<file path="src/rtl/counter_seq_ctrl_pkg.sv">
// counter_seq_ctrl_pkg: shared state encoding and build defaults for the counter sequencer.
package counter_seq_ctrl_pkg;
    localparam int DEF_WIDTH = 4;
    localparam int DEF_LIMIT = 15;
    typedef enum logic [1:0] {
        ST_IDLE  = 2'b00,
        ST_RUN   = 2'b01,
        ST_PAUSE = 2'b10,
        ST_DONE  = 2'b11
    } state_t;
endpackage

</file>
<file path="src/rtl/counter_seq_core.sv">
// counter_seq_core: WIDTH-bit load/step register with terminal-value compare.
module counter_seq_core #(
    parameter int WIDTH = 4
) (
    input  logic             clk,
    input  logic             reset,
    input  logic             i_load,
    input  logic [WIDTH-1:0] i_load_val,
    input  logic             i_en,
    input  logic             i_down,
    input  logic [WIDTH-1:0] i_term_val,
    output logic [WIDTH-1:0] o_count,
    output logic             o_term
);
    logic [WIDTH-1:0] r_count;
    always_ff @(posedge clk or negedge reset) begin
        if (!reset)      r_count <= '0;
        else if (i_load) r_count <= i_load_val;
        else if (i_en)   r_count <= i_down ? r_count - 1'b1 : r_count + 1'b1;
    end
    assign o_count = r_count;
    assign o_term  = (r_count == i_term_val);
endmodule

</file>
<file path="src/rtl/counter_seq_ctrl.sv">
// counter_seq_ctrl: run/pause/done sequencer, limit latch, pulses and true/complement mux.
// Define COUNTER_SEQ_DOWN_EN to add the dir input and down-counting.
module counter_seq_ctrl
    import counter_seq_ctrl_pkg::*;
#(
    parameter int               WIDTH         = DEF_WIDTH,
    parameter logic [WIDTH-1:0] DEFAULT_LIMIT = WIDTH'(DEF_LIMIT)
) (
    input  logic             clk,
    input  logic             reset,
    input  logic             start,
    input  logic             stop,
    input  logic             oneshot,
    input  logic [WIDTH-1:0] limit,
    input  logic             out_inv,
`ifdef COUNTER_SEQ_DOWN_EN
    input  logic             dir,
`endif
    output logic [WIDTH-1:0] count,
    output logic [WIDTH-1:0] res,
    output logic             busy,
    output logic             done,
    output logic             wrap,
    output logic [1:0]       state
);
    state_t           r_state, w_state_nxt;
    logic [WIDTH-1:0] r_lim, w_count, w_load_val, w_entry_val;
    logic             r_done, r_wrap, w_done_nxt, w_wrap_nxt;
    logic             w_load, w_en, w_lim_ld, w_term, w_dir_in, w_dir_q;

`ifdef COUNTER_SEQ_DOWN_EN
    logic r_dir;
    always_ff @(posedge clk or negedge reset) begin
        if (!reset)        r_dir <= 1'b0;
        else if (w_lim_ld) r_dir <= dir;
    end
    assign w_dir_in = dir;
    assign w_dir_q  = r_dir;
`else
    assign w_dir_in = 1'b0;
    assign w_dir_q  = 1'b0;
`endif

    // Fresh runs seed from the incoming limit/direction; resumes keep the held count.
    assign w_entry_val = w_dir_in ? limit : '0;

    counter_seq_core #(.WIDTH(WIDTH)) u_core (
        .clk        (clk),
        .reset      (reset),
        .i_load     (w_load),
        .i_load_val (w_load_val),
        .i_en       (w_en),
        .i_down     (w_dir_q),
        .i_term_val (w_dir_q ? '0 : r_lim),
        .o_count    (w_count),
        .o_term     (w_term)
    );

    always_comb begin
        w_state_nxt = r_state;
        w_load      = 1'b0;
        w_load_val  = '0;
        w_en        = 1'b0;
        w_lim_ld    = 1'b0;
        w_done_nxt  = 1'b0;
        w_wrap_nxt  = 1'b0;
        case (r_state)
            ST_IDLE: if (start && !stop) begin
                w_state_nxt = ST_RUN;
                w_load      = 1'b1;
                w_load_val  = w_entry_val;
                w_lim_ld    = 1'b1;
            end
            ST_RUN: if (stop) begin
                w_state_nxt = ST_PAUSE;
            end else if (w_term && oneshot) begin
                w_state_nxt = ST_DONE;
                w_done_nxt  = 1'b1;
            end else if (w_term) begin
                w_load      = 1'b1;
                w_load_val  = w_dir_q ? r_lim : '0;
                w_wrap_nxt  = 1'b1;
            end else begin
                w_en        = 1'b1;
            end
            ST_PAUSE: if (stop) begin
                w_state_nxt = ST_IDLE;
                w_load      = 1'b1;
            end else if (start) begin
                w_state_nxt = ST_RUN;
            end
            default: if (stop) begin
                w_state_nxt = ST_IDLE;
                w_load      = 1'b1;
            end else if (start) begin
                w_state_nxt = ST_RUN;
                w_load      = 1'b1;
                w_load_val  = w_entry_val;
                w_lim_ld    = 1'b1;
            end
        endcase
    end

    always_ff @(posedge clk or negedge reset) begin
        if (!reset) begin
            r_state <= ST_IDLE;
            r_lim   <= DEFAULT_LIMIT;
            r_done  <= 1'b0;
            r_wrap  <= 1'b0;
        end else begin
            r_state <= w_state_nxt;
            r_done  <= w_done_nxt;
            r_wrap  <= w_wrap_nxt;
            if (w_lim_ld) r_lim <= limit;
        end
    end

    assign count = w_count;
    assign res   = out_inv ? ~w_count : w_count;
    assign busy  = (r_state == ST_RUN) || (r_state == ST_PAUSE);
    assign done  = r_done;
    assign wrap  = r_wrap;
    assign state = r_state;
endmodule

</file>
<file path="config.mk">
export PLATFORM = ihp-sg13g2
export DESIGN_NAME = counter_seq_ctrl
export DESIGN_NICKNAME = d
export VERILOG_FILES = /design/src/rtl/counter_seq_ctrl_pkg.sv /design/src/rtl/counter_seq_core.sv /design/src/rtl/counter_seq_ctrl.sv
export SDC_FILE = /design/constraint.sdc
export NUM_CORES = 1
export LEC_CHECK = 0
export ABC_AREA = 1
export BUFFER_PORTS_ARGS = -buffer_cell sg13g2_buf_2
export CAP_MARGIN = 20
export CELL_PAD_IN_SITES_DETAIL_PLACEMENT = 0
export CELL_PAD_IN_SITES_GLOBAL_PLACEMENT = 1
export CORE_AREA = 30 30 93 96
export DETAILED_ROUTE_END_ITERATION = 10
export DIE_AREA = 0 0 123 126
export PLACE_DENSITY_LB_ADDON = 0.08
export SETUP_SLACK_MARGIN = 0.15
export SYNTH_ARGS = -nofsm -noshare
export SYNTH_HDL_FRONTEND = slang
export SYNTH_SLANG_ARGS = --single-unit
</file>
<file path="constraint.sdc">
create_clock -name clk -period 1.3 [get_ports clk]
set_input_delay 0.065 -clock clk [delete_from_list [all_inputs] [get_ports clk]]
set_output_delay 0.065 -clock clk [all_outputs]
set_load 0.03 [all_outputs]
</file>
Yosys cells after proc, flatten, opt, wreduce, memory -nomap -nowiden
Index checks and enable logic that the tools add are counted.

Add/subtract/negate cells: 1. Equal/unequal tests: 5. Mux-type cells: 27. Bitwise logic cells: 1. Reductions and logical operators: 9.

Operator list (count): two-way mux 1 bit (16); two-way mux 4 bit (3); two-way mux 2 bit (5); adder 4 x 1 -> 4 bit, second input constant (1); == test 4 bit (1); NOT 4 bit (1); one-hot mux 2 bit (2 select lines) (1); nonzero test 4 bit (1); inequality test 3 bit, second input constant (1); one-hot mux 1 bit (3 select lines) (1); AND reduction 3 bit (1); == test 2 x 1 -> 1 bit, second input constant (1); == test 2 bit, second input constant (1); logical AND 1 bit (2); logical NOT 2 bit (1); inequality test 2 bit, second input constant (1); one-hot mux 1 bit (2 select lines) (1); nonzero test 2 bit (1); OR reduction 2 bit (1); logical NOT 1 bit (1); logical OR 1 bit (1).

Flip-flop bits (word level): 12. Input port bits: 10.

Logic depth before layout (Yosys ltp)
Gate-level depths: netlist of run 1.

Word-level depth: 7. Gate-level depth with buffers: 8.

Hierarchy
Synthesis of run 1 repeated with hierarchy kept, for this count alone.

Cells, all modules: 95. Area, all modules: 1317.1 µm².

By module, submodules not included: counter_seq_ctrl (instances 1, cells an instance 54, area each 774.7 µm², seq. area each 391.9 µm²); counter_seq_core (instances 1, cells an instance 41, area each 542.4 µm², seq. area each 196.0 µm²).

Worst setup path before layout of run 1
OpenSTA, ideal clock, no wires.

Path kind: flip-flop to flip-flop. Start point: reg r_state[1], in the netlist state[1]. End point: reg u_core.r_count[0], in the netlist u_core.o_count[0]. Arrival time: 919 ps. Slack: 261 ps. Cell stages (with the launch flop): 8. Buffers on the path: 0. Cell sequence: dfrbpq_1 xnor2_1 inv_2 nor2_2 nor2b_2 nor2b_2 nand2_1 nand2_1.

Cells in the longest elaborated chain, start to end: 3. Elaborated cells on any way between the ends: 7.

RTL lines: start, declared (RTL line counter_seq_ctrl.sv:26) `state_t r_state, w_state_nxt;`; start signal, assigned (RTL line counter_seq_ctrl.sv:111) `r_state <= w_state_nxt;`; == test 2 bit, or another cell as far along (RTL line counter_seq_ctrl.sv:67) `case (r_state)`; one-hot mux 1 bit (3 select lines) or two-way mux 1 bit (tied branches) (RTL line counter_seq_ctrl.sv:67); two-way mux 4 bit or nonzero test 2 bit (tied branches); end signal, assigned (RTL line counter_seq_core.sv:18) `else if (i_load) r_count <= i_load_val;`; end signal, assigned (RTL line counter_seq_core.sv:19) `else if (i_en) r_count <= i_down ? r_count - 1'b1 : r_count + 1'b1;`; end, declared (RTL line counter_seq_core.sv:15) `logic [WIDTH-1:0] r_count;`.

Several ways; a longest one is shown, not always the timed one. A chain may end at the register's enable or synchronous reset.

Final worst setup path of run 1
Start point: reg u_core.r_count[2], in the netlist u_core.o_count[2]. End point: reg u_core.r_count[0], in the netlist u_core.o_count[0].

Cells in the longest elaborated chain, start to end: 6. Elaborated cells on any way between the ends: 12.

RTL lines: == test 4 bit * (RTL line counter_seq_core.sv:22) `assign o_term = (r_count == i_term_val);`; two-way mux 1 bit or logical AND 1 bit (tied branches) (RTL line counter_seq_ctrl.sv:79, counter_seq_ctrl.sv:76); two-way mux 1 bit (RTL line counter_seq_ctrl.sv:76) `end else if (w_term && oneshot) begin`; two-way mux 1 bit (RTL line counter_seq_ctrl.sv:74) `ST_RUN: if (stop) begin`; one-hot mux 1 bit (3 select lines) or two-way mux 1 bit (tied branches) (RTL line counter_seq_ctrl.sv:67); two-way mux 4 bit or nonzero test 2 bit (tied branches).

Every way passes the cells marked *; elsewhere a longest branch is shown, timed or not.

==> flow_summary.yaml, run 1 <==
synthesis:
  syn-num-nets: 81
  synth-compound-area-share_pct: 6.14
  synth_xor_area_share_pct: 14.7
  yosysWarnings: 1
  synthCells: 71
  synth.distinct_cells: 16
  yosysSeqAreaShare_pct: 49.8
  synth.cell_area_mm2: 0.00118
  ys_seq_elements: 12
  avgSynthCellArea_um2: 16.6
  synth-simple-area-share_pct: 27.8
  synth_comb_area_leader: "simple AND/OR/NAND/NOR gates"
  synth_mux_area_share_pct: 0
sta:
  slew_viol_final: 0
  worst_pin_slew_ps: 237
  rsz0062_at_grt: "false"
  setup_viol: 0
  whs_ps: 11.3
  drv_fanout: 0
  finalCritPeriodShare_pct: 79.1
  finalClockSkew_ps: 3.57
  slew_headroom_pct: 90.5
  hold_viol: 0
  final.setup.tns_ps: 0
  fin_crit_ps: 1030
  max_freq_mhz: 973
status:
  status: "completed"
clock_network:
  cts_tree: "built"
  cts_setup_buffers: 0
  clk_path_buf_depth: 2
  clkTransAtPathRegs_ps: 70
  clock_latency_ps: 170
  ctsHoldBuffers: 0
  cts-root-buf: "buf_2"
  cts_sinks: 12
  cts_buffers: 3
  htree_levels: 1
  cts_resized: 0
placed_design:
  hpwl_mm: 2.08
  numPortBuffers: 22
  place.gp.congestion: 0.521
global_routing:
  antenna_found_initial: 0
  grt_pass1_vias: 594
  grt_remaining_overflow: 0
  grt_pass1_wl_mm: 3.73
  grt_usage_pct: 2.29
  grt_max_degree: 9
route:
  drc: 0
  drt_iter0_markers: 9
  wl_mm: 2.49
  post_drt_wl_per_cell_um: 24.9
  dr.pass1.iters: 3
  vias: 524
  vias_per_cell: 5.24
  ant_nets: 0
setup_path:
  endpoint_kind: "flip-flop"
  cp-start-kind: "flip-flop"
  regToRegStartpoint: "u_core.o_count[2]"
  worst_ep_arrival_time_ps: 1090
  crit_fanout: 6
  crit_start: "u_core.o_count[2]"
  worstPathRequired_ps: 1360
  worst-setup-path-type: "reg2reg"
floorplanning:
  initial_core_util_pct: 29.5
  tap_cells: 0
  core_mm2: 0.00401
  top_level_ports: 23
  die_y_um: 126
  die_x_um: 123
  die-area_mm2: 0.0155
  num_rows: 17
power:
  pwr_density_cell_mw_per_mm2: 1010
  peakVddDrop_uv: 8420
  p_int_uw: 943
  p_leak_nw: 167
  p_clk_share_pct: 8.6
  p_seq_share_pct: 49.4
  p_comb_share_pct: 42.0
  switching_share_pct: 35.2
  switching_power_uw: 512
min_path:
  hold_path.class: "in2reg"
  hold_start: "limit[3]"
final_layout:
  fin_nets: 112
  antenna_cells: 0
  layout-drive-gt1-share_pct: 35.0
  area_delta_synth_final_pct: 21.7
job:
  maxCapViolations: 0
## per-layer routing
| layer | part of all wire [%] | routed length, µm | GRT usage [%] |
|---|---|---|---|
| Metal2 | 49 | 1210 | 4.84 |
| Metal3 | 51 | 1260 | 4.34 |
| Metal4 | 0.44 | 11 | 0 |
| Metal5 | 0 | 0 | 0 |
## state kept, by name, summed over array words and instances (netlist names)
signal,cells
done,1
state,2
r_lim,4
u_core.o_count,4
wrap,1
## final timing paths
path,to,slack (ps),cells after the start
max in group asynchronous,u_core.o_count[0],900,2
min,r_lim[3],10,2
min reg2reg,r_lim[3],330,2
max reg2reg,u_core.o_count[0],270,8
max,u_core.o_count[0],270,8
min in group asynchronous,r_lim[2],100,1
## layout make-up
class | count | area (µm²)
Fill cell | 274 | 2570
Sequential cell | 12 | 588
Multi-Input combinational cell | 56 | 575
Timing Repair Buffer | 26 | 229
Clock buffer | 3 | 27.2
Inverter | 3 | 18.1
## cells in the mapped netlist (all sizes together)
master,count,area share (%)
inv,3,1.5
nand3,3,2.3
a21oi,7,5.4
nand4,4,3.7
o21ai,1,0.77
nor2b,7,6.6
dfrbpq,12,50
nor2,9,6.8
nand2,12,7.7
xnor2,7,8.6
nand2b,1,0.77
xor2,5,6.1
## cell families after synthesis
kind of cell | after synthesis
buffers and inverters | 3
flip-flops | 12
AND/OR/NAND/NOR | 36
XOR/XNOR | 12
AO/OA/AOI/OAI | 8
## power by group through the flow
stage | sequential, mW | combinational (mW) | clock (mW)
CTS | 0.722 | 0.623 | 0.131
floorplan | 0.793 | 0.366 | 0
detailed placement | 0.735 | 0.619 | 0
finish | 0.719 | 0.611 | 0.125
global route | 0.730 | 0.670 | 0.141
global placement | 0.735 | 0.619 | 0
## through the flow
step | utilization [%] | power, mW | instances | setup WS [ps] | instance area (µm²)
floorplan | - | 1.16 | 71 | 261 | 1180
global placement | 35.2 | 1.35 | 97 | 304 | 1410
detailed placement | 35.2 | 1.35 | 97 | 288 | 1410
CTS | 35.8 | 1.48 | 100 | 259 | 1440
global route | 35.8 | 1.54 | 100 | 192 | 1440
finish | 35.8 | 1.46 | 100 | 272 | 1440
## worst max-delay path, cell delays in order (launching register included)
cell,delay (ps)
dfrbpq_1,260
xnor2_1,130
nor2_2,80
nand2_2,110
nor2b_2,70
nor2b_2,60
nor2b_2,90
nand2_1,70
nand2_1,40
## layout by cell type, fill, tap and decap left out
cell type,count
nand3_1,3
a21oi_1,7
nor2b_1,3
xnor2_1,7
buf_2,25
o21ai_1,1
xor2_1,5
nand2_1,11
nor2_2,4
dfrbpq_1,12
inv_2,1
nand2b_1,1
inv_1,2
nor2_1,5
buf_1,4
nand4_1,4
nand2_2,1
nor2b_2,4
No activity file was read; power rests on OpenSTA's default activity.
==> run 2, diff against run 1 <==
==> constraint.sdc (replaced) <==
create_clock -name clk -period 0.99 [get_ports clk]
set_input_delay 0.0495 -clock clk [delete_from_list [all_inputs] [get_ports clk]]
set_output_delay 0.0495 -clock clk [all_outputs]
set_load 0.03 [all_outputs]
==> flow_summary.yaml, run 2 (synthesis results as in run 1) <==
status:
  status: "completed"
setup_path:
  path_cells: "xnor2_1, nor2_2, nand2_2, nor2b_2, nor2b_2, nor2b_2, nand2_1, nand2_1"
  cp-start-kind: "flip-flop"
  r2r.worst_path.cells: 8
  critPathTopFamily: "simple AND/OR/NAND/NOR gates"
  regToRegStartpoint: "u_core.o_count[3]"
  endpoint_kind: "flip-flop"
  path_depth: 8
  reg2reg_to: "u_core.o_count[1]"
  critPathCapture: "u_core.o_count[1]"
  critPathBufInv: 0
  crit_fanout: 5
  crit_start: "u_core.o_count[3]"
  worst-setup-path-type: "reg2reg"
  cp_slowest_stage_delay_ps: 210
  cpMostUsedCell: "nor2b_2"
  worstPathRequired_ps: 1050
  worst_ep_arrival_time_ps: 940
  r2r_setup_slack_ps: 110
  cp_slowest_cell: "dfrbpq_2"
clock_network:
  cts_buffers: 3
  clk_path_buf_depth: 2
  cts-root-buf: "buf_2"
  cts_tree: "built"
  cts_sinks: 12
  clkTransAtPathRegs_ps: 70
  clock_latency_ps: 170
  htree_levels: 1
route:
  metal4_wirelength_um: 6
  wl_metal3_mm: 1.38
  post_drt_wl_per_cell_um: 23.7
  wl_mm: 2.83
  vias_per_cell: 5.06
  vias: 602
  drt_iter0_markers: 26
  ant_nets: 0
  wl_metal2_mm: 1.44
  drc: 0
  dr.pass1.iters: 2
final_layout:
  antenna_cells: 0
  area_delta_synth_final_pct: 42.1
  fin_nets: 130
  layout-drive-gt1-share_pct: 45.4
  mostFrequentLayoutCells: "28 x buf_2, 13 x buf_1, 10 x nand2_1, 10 x dfrbpq_2, 7 x xnor2_1"
  mostFrequentLayoutCell: "buf_2"
power:
  p_leak_nw: 153
  p_clk_share_pct: 8.2
  p_seq_share_pct: 45.7
  p_int_mw: 1.39
  pwr_density_cell_mw_per_mm2: 1260
  p_comb_share_pct: 46.2
  peakVddDrop_uv: 7350
  total_power_mw: 2.12
  switching_share_pct: 34.6
  switching_power_uw: 733
placed_design:
  numPortBuffers: 22
  place.gp.congestion: 0.519
  hpwl_mm: 2.13
global_routing:
  grt_remaining_overflow: 0
  grt_pass1_vias: 622
  antenna_found_initial: 0
  grt_usage_pct: 2.56
  grt_max_degree: 9
  grt_pass1_wl_mm: 4.28
sta:
  hold_viol: 0
  rsz0062_at_grt: "true"
  slew_viol_final: 0
  setup_viol: 0
  finalCritPeriodShare_pct: 89.3
  final.setup.tns_ps: 0
  drv_fanout: 0
  worst_pin_slew_ps: 176
  max_freq_mhz: 1130
  slew_headroom_pct: 93.0
  finalClockSkew_ps: 4.66
  fin_crit_ps: 884
floorplanning:
  die_x_um: 123
  tap_cells: 0
  num_rows: 17
  initial_core_util_pct: 29.5
  core_mm2: 0.00401
  die-area_mm2: 0.0155
  top_level_ports: 23
  die_y_um: 126
job:
  maxCapViolations: 0
min_path:
  hold_path.class: "in2reg"
==> run 2: changes by cell type in the layout (fill, tap and decap cells not counted), sizes merged <==
cell	previous run	this run
buf	29	44
dlygate4sd3	0	4
==> run 2: stage by stage <==
stage          cell area (µm²)  hold WS (ps)  worst slack [ps]  util [%]  instances
3_5_place_dp              1440           184              93.7      35.8         99
2_1_floorplan             1190           122              34.4         -         71
3_3_place_gp              1440           181              90.0      35.8         99
6_report                  1680           105               106      41.9        119
4_1_cts                   1590          93.1              94.9      39.8        114
5_1_grt                   1680          99.0              21.9      41.9        119
==> run 2: metal layers <==
layer,part of all wire [%],up-vias,global-route usage (%)
Metal5,0,-,0
Metal1,-,337,-
Metal4,0.21,0,0
Metal2,51,263,5.71
Metal3,49,2,4.66
==> run 2: what timing repair did <==
action	in CTS	in global routing
pin swaps	5	5
hold endpoints to repair	4	0
resized for setup	3	12
cloned	0	0
endpoints found under the setup margin	10	14
hold buffers	4	0
setup buffers	7	5
==> run 2: tightest hold or removal path, cell delays in order <==
cell and delay, ps:
buf_2 80, o21ai_1 50, nor2b_1 70
==> run 2: area by class of cell <==
type                       count  area [µm²]
multi-input combinational     56         588
clock buffer                   4        34.5
fill                         268        2330
inverter                       3        18.1
timing repair buffer          44         432
sequential                    12         606
==> run 2: worst min path at each step <==
stage                     startpoint  endpoint  cells after the start
after detailed placement    limit[0]  r_lim[0]                      2
after global placement      limit[2]  r_lim[2]                      2
after floorplan             limit[0]  r_lim[0]                      1
after CTS                       stop      done                      3
after global routing            stop  state[0]                      3
final                           stop  state[0]                      3
==> run 2: power by group through the flow <==
stage,clock (mW),sequential (mW),combinational (mW)
after floorplan,0,1.06,0.481
after global placement,0,0.997,0.811
after detailed placement,0,1.00,0.811
after CTS,0.184,0.974,0.896
after global routing,0.200,0.983,1.08
final,0.174,0.968,0.979
==> run 3, diff against run 2 <==
--- a/config.mk
+++ b/config.mk
@@ -5,12 +5,12 @@
 export SDC_FILE = /design/constraint.sdc
 export NUM_CORES = 1
 export LEC_CHECK = 0
-export ABC_AREA = 1
-export BUFFER_PORTS_ARGS = -buffer_cell sg13g2_buf_2
+export BUFFER_PORTS_ARGS = -buffer_cell sg13g2_buf_1
 export CAP_MARGIN = 20
 export CELL_PAD_IN_SITES_DETAIL_PLACEMENT = 0
 export CELL_PAD_IN_SITES_GLOBAL_PLACEMENT = 1
 export CORE_AREA = 30 30 93 96
+export CTS_CLUSTER_DIAMETER = 200
 export DETAILED_ROUTE_END_ITERATION = 10
 export DIE_AREA = 0 0 123 126
 export PLACE_DENSITY_LB_ADDON = 0.08
==> flow_summary.yaml, run 3 <==
status:
  status: "completed"
clock_network:
  clkTransAtPathRegs_ps: 70
  cts_sinks: 12
  cts_buffers: 3
  clock_latency_ps: 170
  htree_levels: 1
  cts_tree: "built"
  cts-root-buf: "buf_2"
  clk_path_buf_depth: 2
synthesis:
  synthTopCellsByArea: "dfrbpq_1 45%, xor2_1 5.5%, nor2_1 5.0%"
  synth.distinct_cells: 25
  syn-num-nets: 87
  synth.top_cell.area_share_pct: 44.9
  synth.cell_area_mm2: 0.00131
  synth-main-ff-cell: "dfrbpq_1"
  synthCells: 77
  ys_seq_elements: 12
  yosysTopAreaCell: "dfrbpq_1"
  yosys-top-cells-count: "12 x dfrbpq_1, 9 x nor2_1, 7 x a21oi_1"
  avgSynthCellArea_um2: 17.0
  synth_most_common_cell: "dfrbpq_1"
  yosysWarnings: 1
  yosysSeqAreaShare_pct: 44.9
global_routing:
  use_metal3_pct: 4.32
  busiest_layer: "Metal2"
  metal2_usage_pct: 6.72
  grt_usage_pct: 2.69
  grt_pass1_vias: 673
  grt_remaining_overflow: 0
  metal4_usage_pct: 0
  antenna_found_initial: 0
  grt_max_degree: 9
  grt_pass1_wl_mm: 4.48
final_layout:
  mostFrequentLayoutCell: "buf_1"
  fin_area_mm2: 0.00173
  fin_nets: 130
  antenna_cells: 0
  layout-drive-gt1-share_pct: 28.8
  area_delta_synth_final_pct: 32.6
  mostFrequentLayoutCells: "26 x buf_1, 8 x buf_2, 7 x nor2_1, 7 x dfrbpq_2, 6 x a21oi_1"
  fin_cells: 118
power:
  peakVddDrop_uv: 6780
  p_clk_share_pct: 8.0
  total_power_mw: 1.97
  switching_share_pct: 34.4
  p_seq_share_pct: 46.2
  p_leak_nw: 151
  p_comb_share_pct: 45.8
  switching_power_uw: 677
  pwr_density_cell_mw_per_mm2: 1130
  p_int_mw: 1.29
placed_design:
  place.gp.congestion: 0.478
  hpwl_mm: 2.41
  placed_area_mm2: 0.00151
  numPortBuffers: 22
  numPlacedInstances: 105
sta:
  setup_viol: 0
  hold_viol: 0
  drv_fanout: 0
  fin_crit_ps: 918
  slew_viol_final: 0
  worst_pin_slew_ps: 205
  finalCritPeriodShare_pct: 92.7
  whs_ps: 80.5
  final.setup.tns_ps: 0
  rsz0062_at_grt: "true"
  max_freq_mhz: 1090
  slew_headroom_pct: 91.8
  finalClockSkew_ps: 2.86
floorplanning:
  num_rows: 17
  core_mm2: 0.00401
  top_level_ports: 23
  die_y_um: 126
  initial_core_util_pct: 32.6
  tap_cells: 0
  die_x_um: 123
  die-area_mm2: 0.0155
setup_path:
  endpoint_kind: "flip-flop"
  worst-setup-path-type: "reg2reg"
  crit_fanout: 8
  worst_ep_arrival_time_ps: 960
  critPathBufInv: 1
  cp_slowest_stage_delay_ps: 230
  worstPathRequired_ps: 1040
  cp-start-kind: "flip-flop"
  path_cells: "xnor2_1, nor4_2, buf_4, a21oi_2, o21ai_1"
  cp_slowest_cell: "dfrbpq_2"
  critPathTopFamily: "flip-flops"
route:
  drc: 0
  drt_iter0_markers: 16
  vias: 626
  vias_per_cell: 5.31
  ant_nets: 0
  wl_mm: 3.02
  dr.pass1.iters: 2
  post_drt_wl_per_cell_um: 25.6
job:
  maxCapViolations: 0
min_path:
  hold_path.class: "in2reg"
## run 3: path summary, 6_finish.rpt
kind                                   startpoint                 to  slack [ps]  depth (start not counted)
worst max-delay path            u_core.o_count[1]           state[1]          70                          5
worst min-delay path                        start           state[0]          80                          3
worst max register to register  u_core.o_count[1]           state[1]          70                          5
worst min register to register           r_lim[3]           r_lim[3]         320                          2
max in group asynchronous                   reset  u_core.o_count[1]         610                          2
min in group asynchronous                   reset           r_lim[3]         210                          1
## run 3: cell families after synthesis
group | Yosys count | share of synthesized area [%]
compound gates | 20 | 16.5
buf+inv | 5 | 5.13
flops | 12 | 44.9
xor+xnor | 9 | 9.99
simple gates | 31 | 23.4
## run 3: routing by layer
metal / wire [µm] / up-vias / part of all wire (%)
Metal1: - / 359 / -
Metal4: 8 / 0 / 0.26
Metal3: 1280 / 2 / 42
Metal2: 1730 / 265 / 57
Metal5: 0 / - / 0
## run 3: through the flow
step                      setup WS, ps  utilization, %
after CTS                         75.4            40.5
after floorplan                   55.2               -
after global placement            85.5            37.6
final                             72.1            43.3
after detailed placement          69.1            37.6
after global routing             -6.10            43.3
## run 3: cell type report
type,count,area (µm²)
clock buffers,3,27.2
repair buffers,41,423
multi-input cells,60,673
flip-flops and latches,12,601
fillers,257,2280
inverters,2,10.9
## run 3: power groups by stage
stage	registers, mW	clock network, mW	logic, mW
finish	0.909	0.158	0.900
floorplan	1.00	0	0.494
global placement	0.924	0	0.763
CTS	0.902	0.169	0.850
global route	0.917	0.190	0.966
detailed placement	0.930	0	0.753
## run 3: tightest hold or removal path, stage by stage
cell,delay [ps]
buf_1,80
nor2_1,60
nor2_1,30
## run 3: repair_timing
action                                 CTS  global route
setup endpoints to repair               15            15
resized for setup                        7             8
endpoints found under the hold margin    2             2
setup buffers                            4             2
pin swaps                                5             5
hold buffers                             2             2
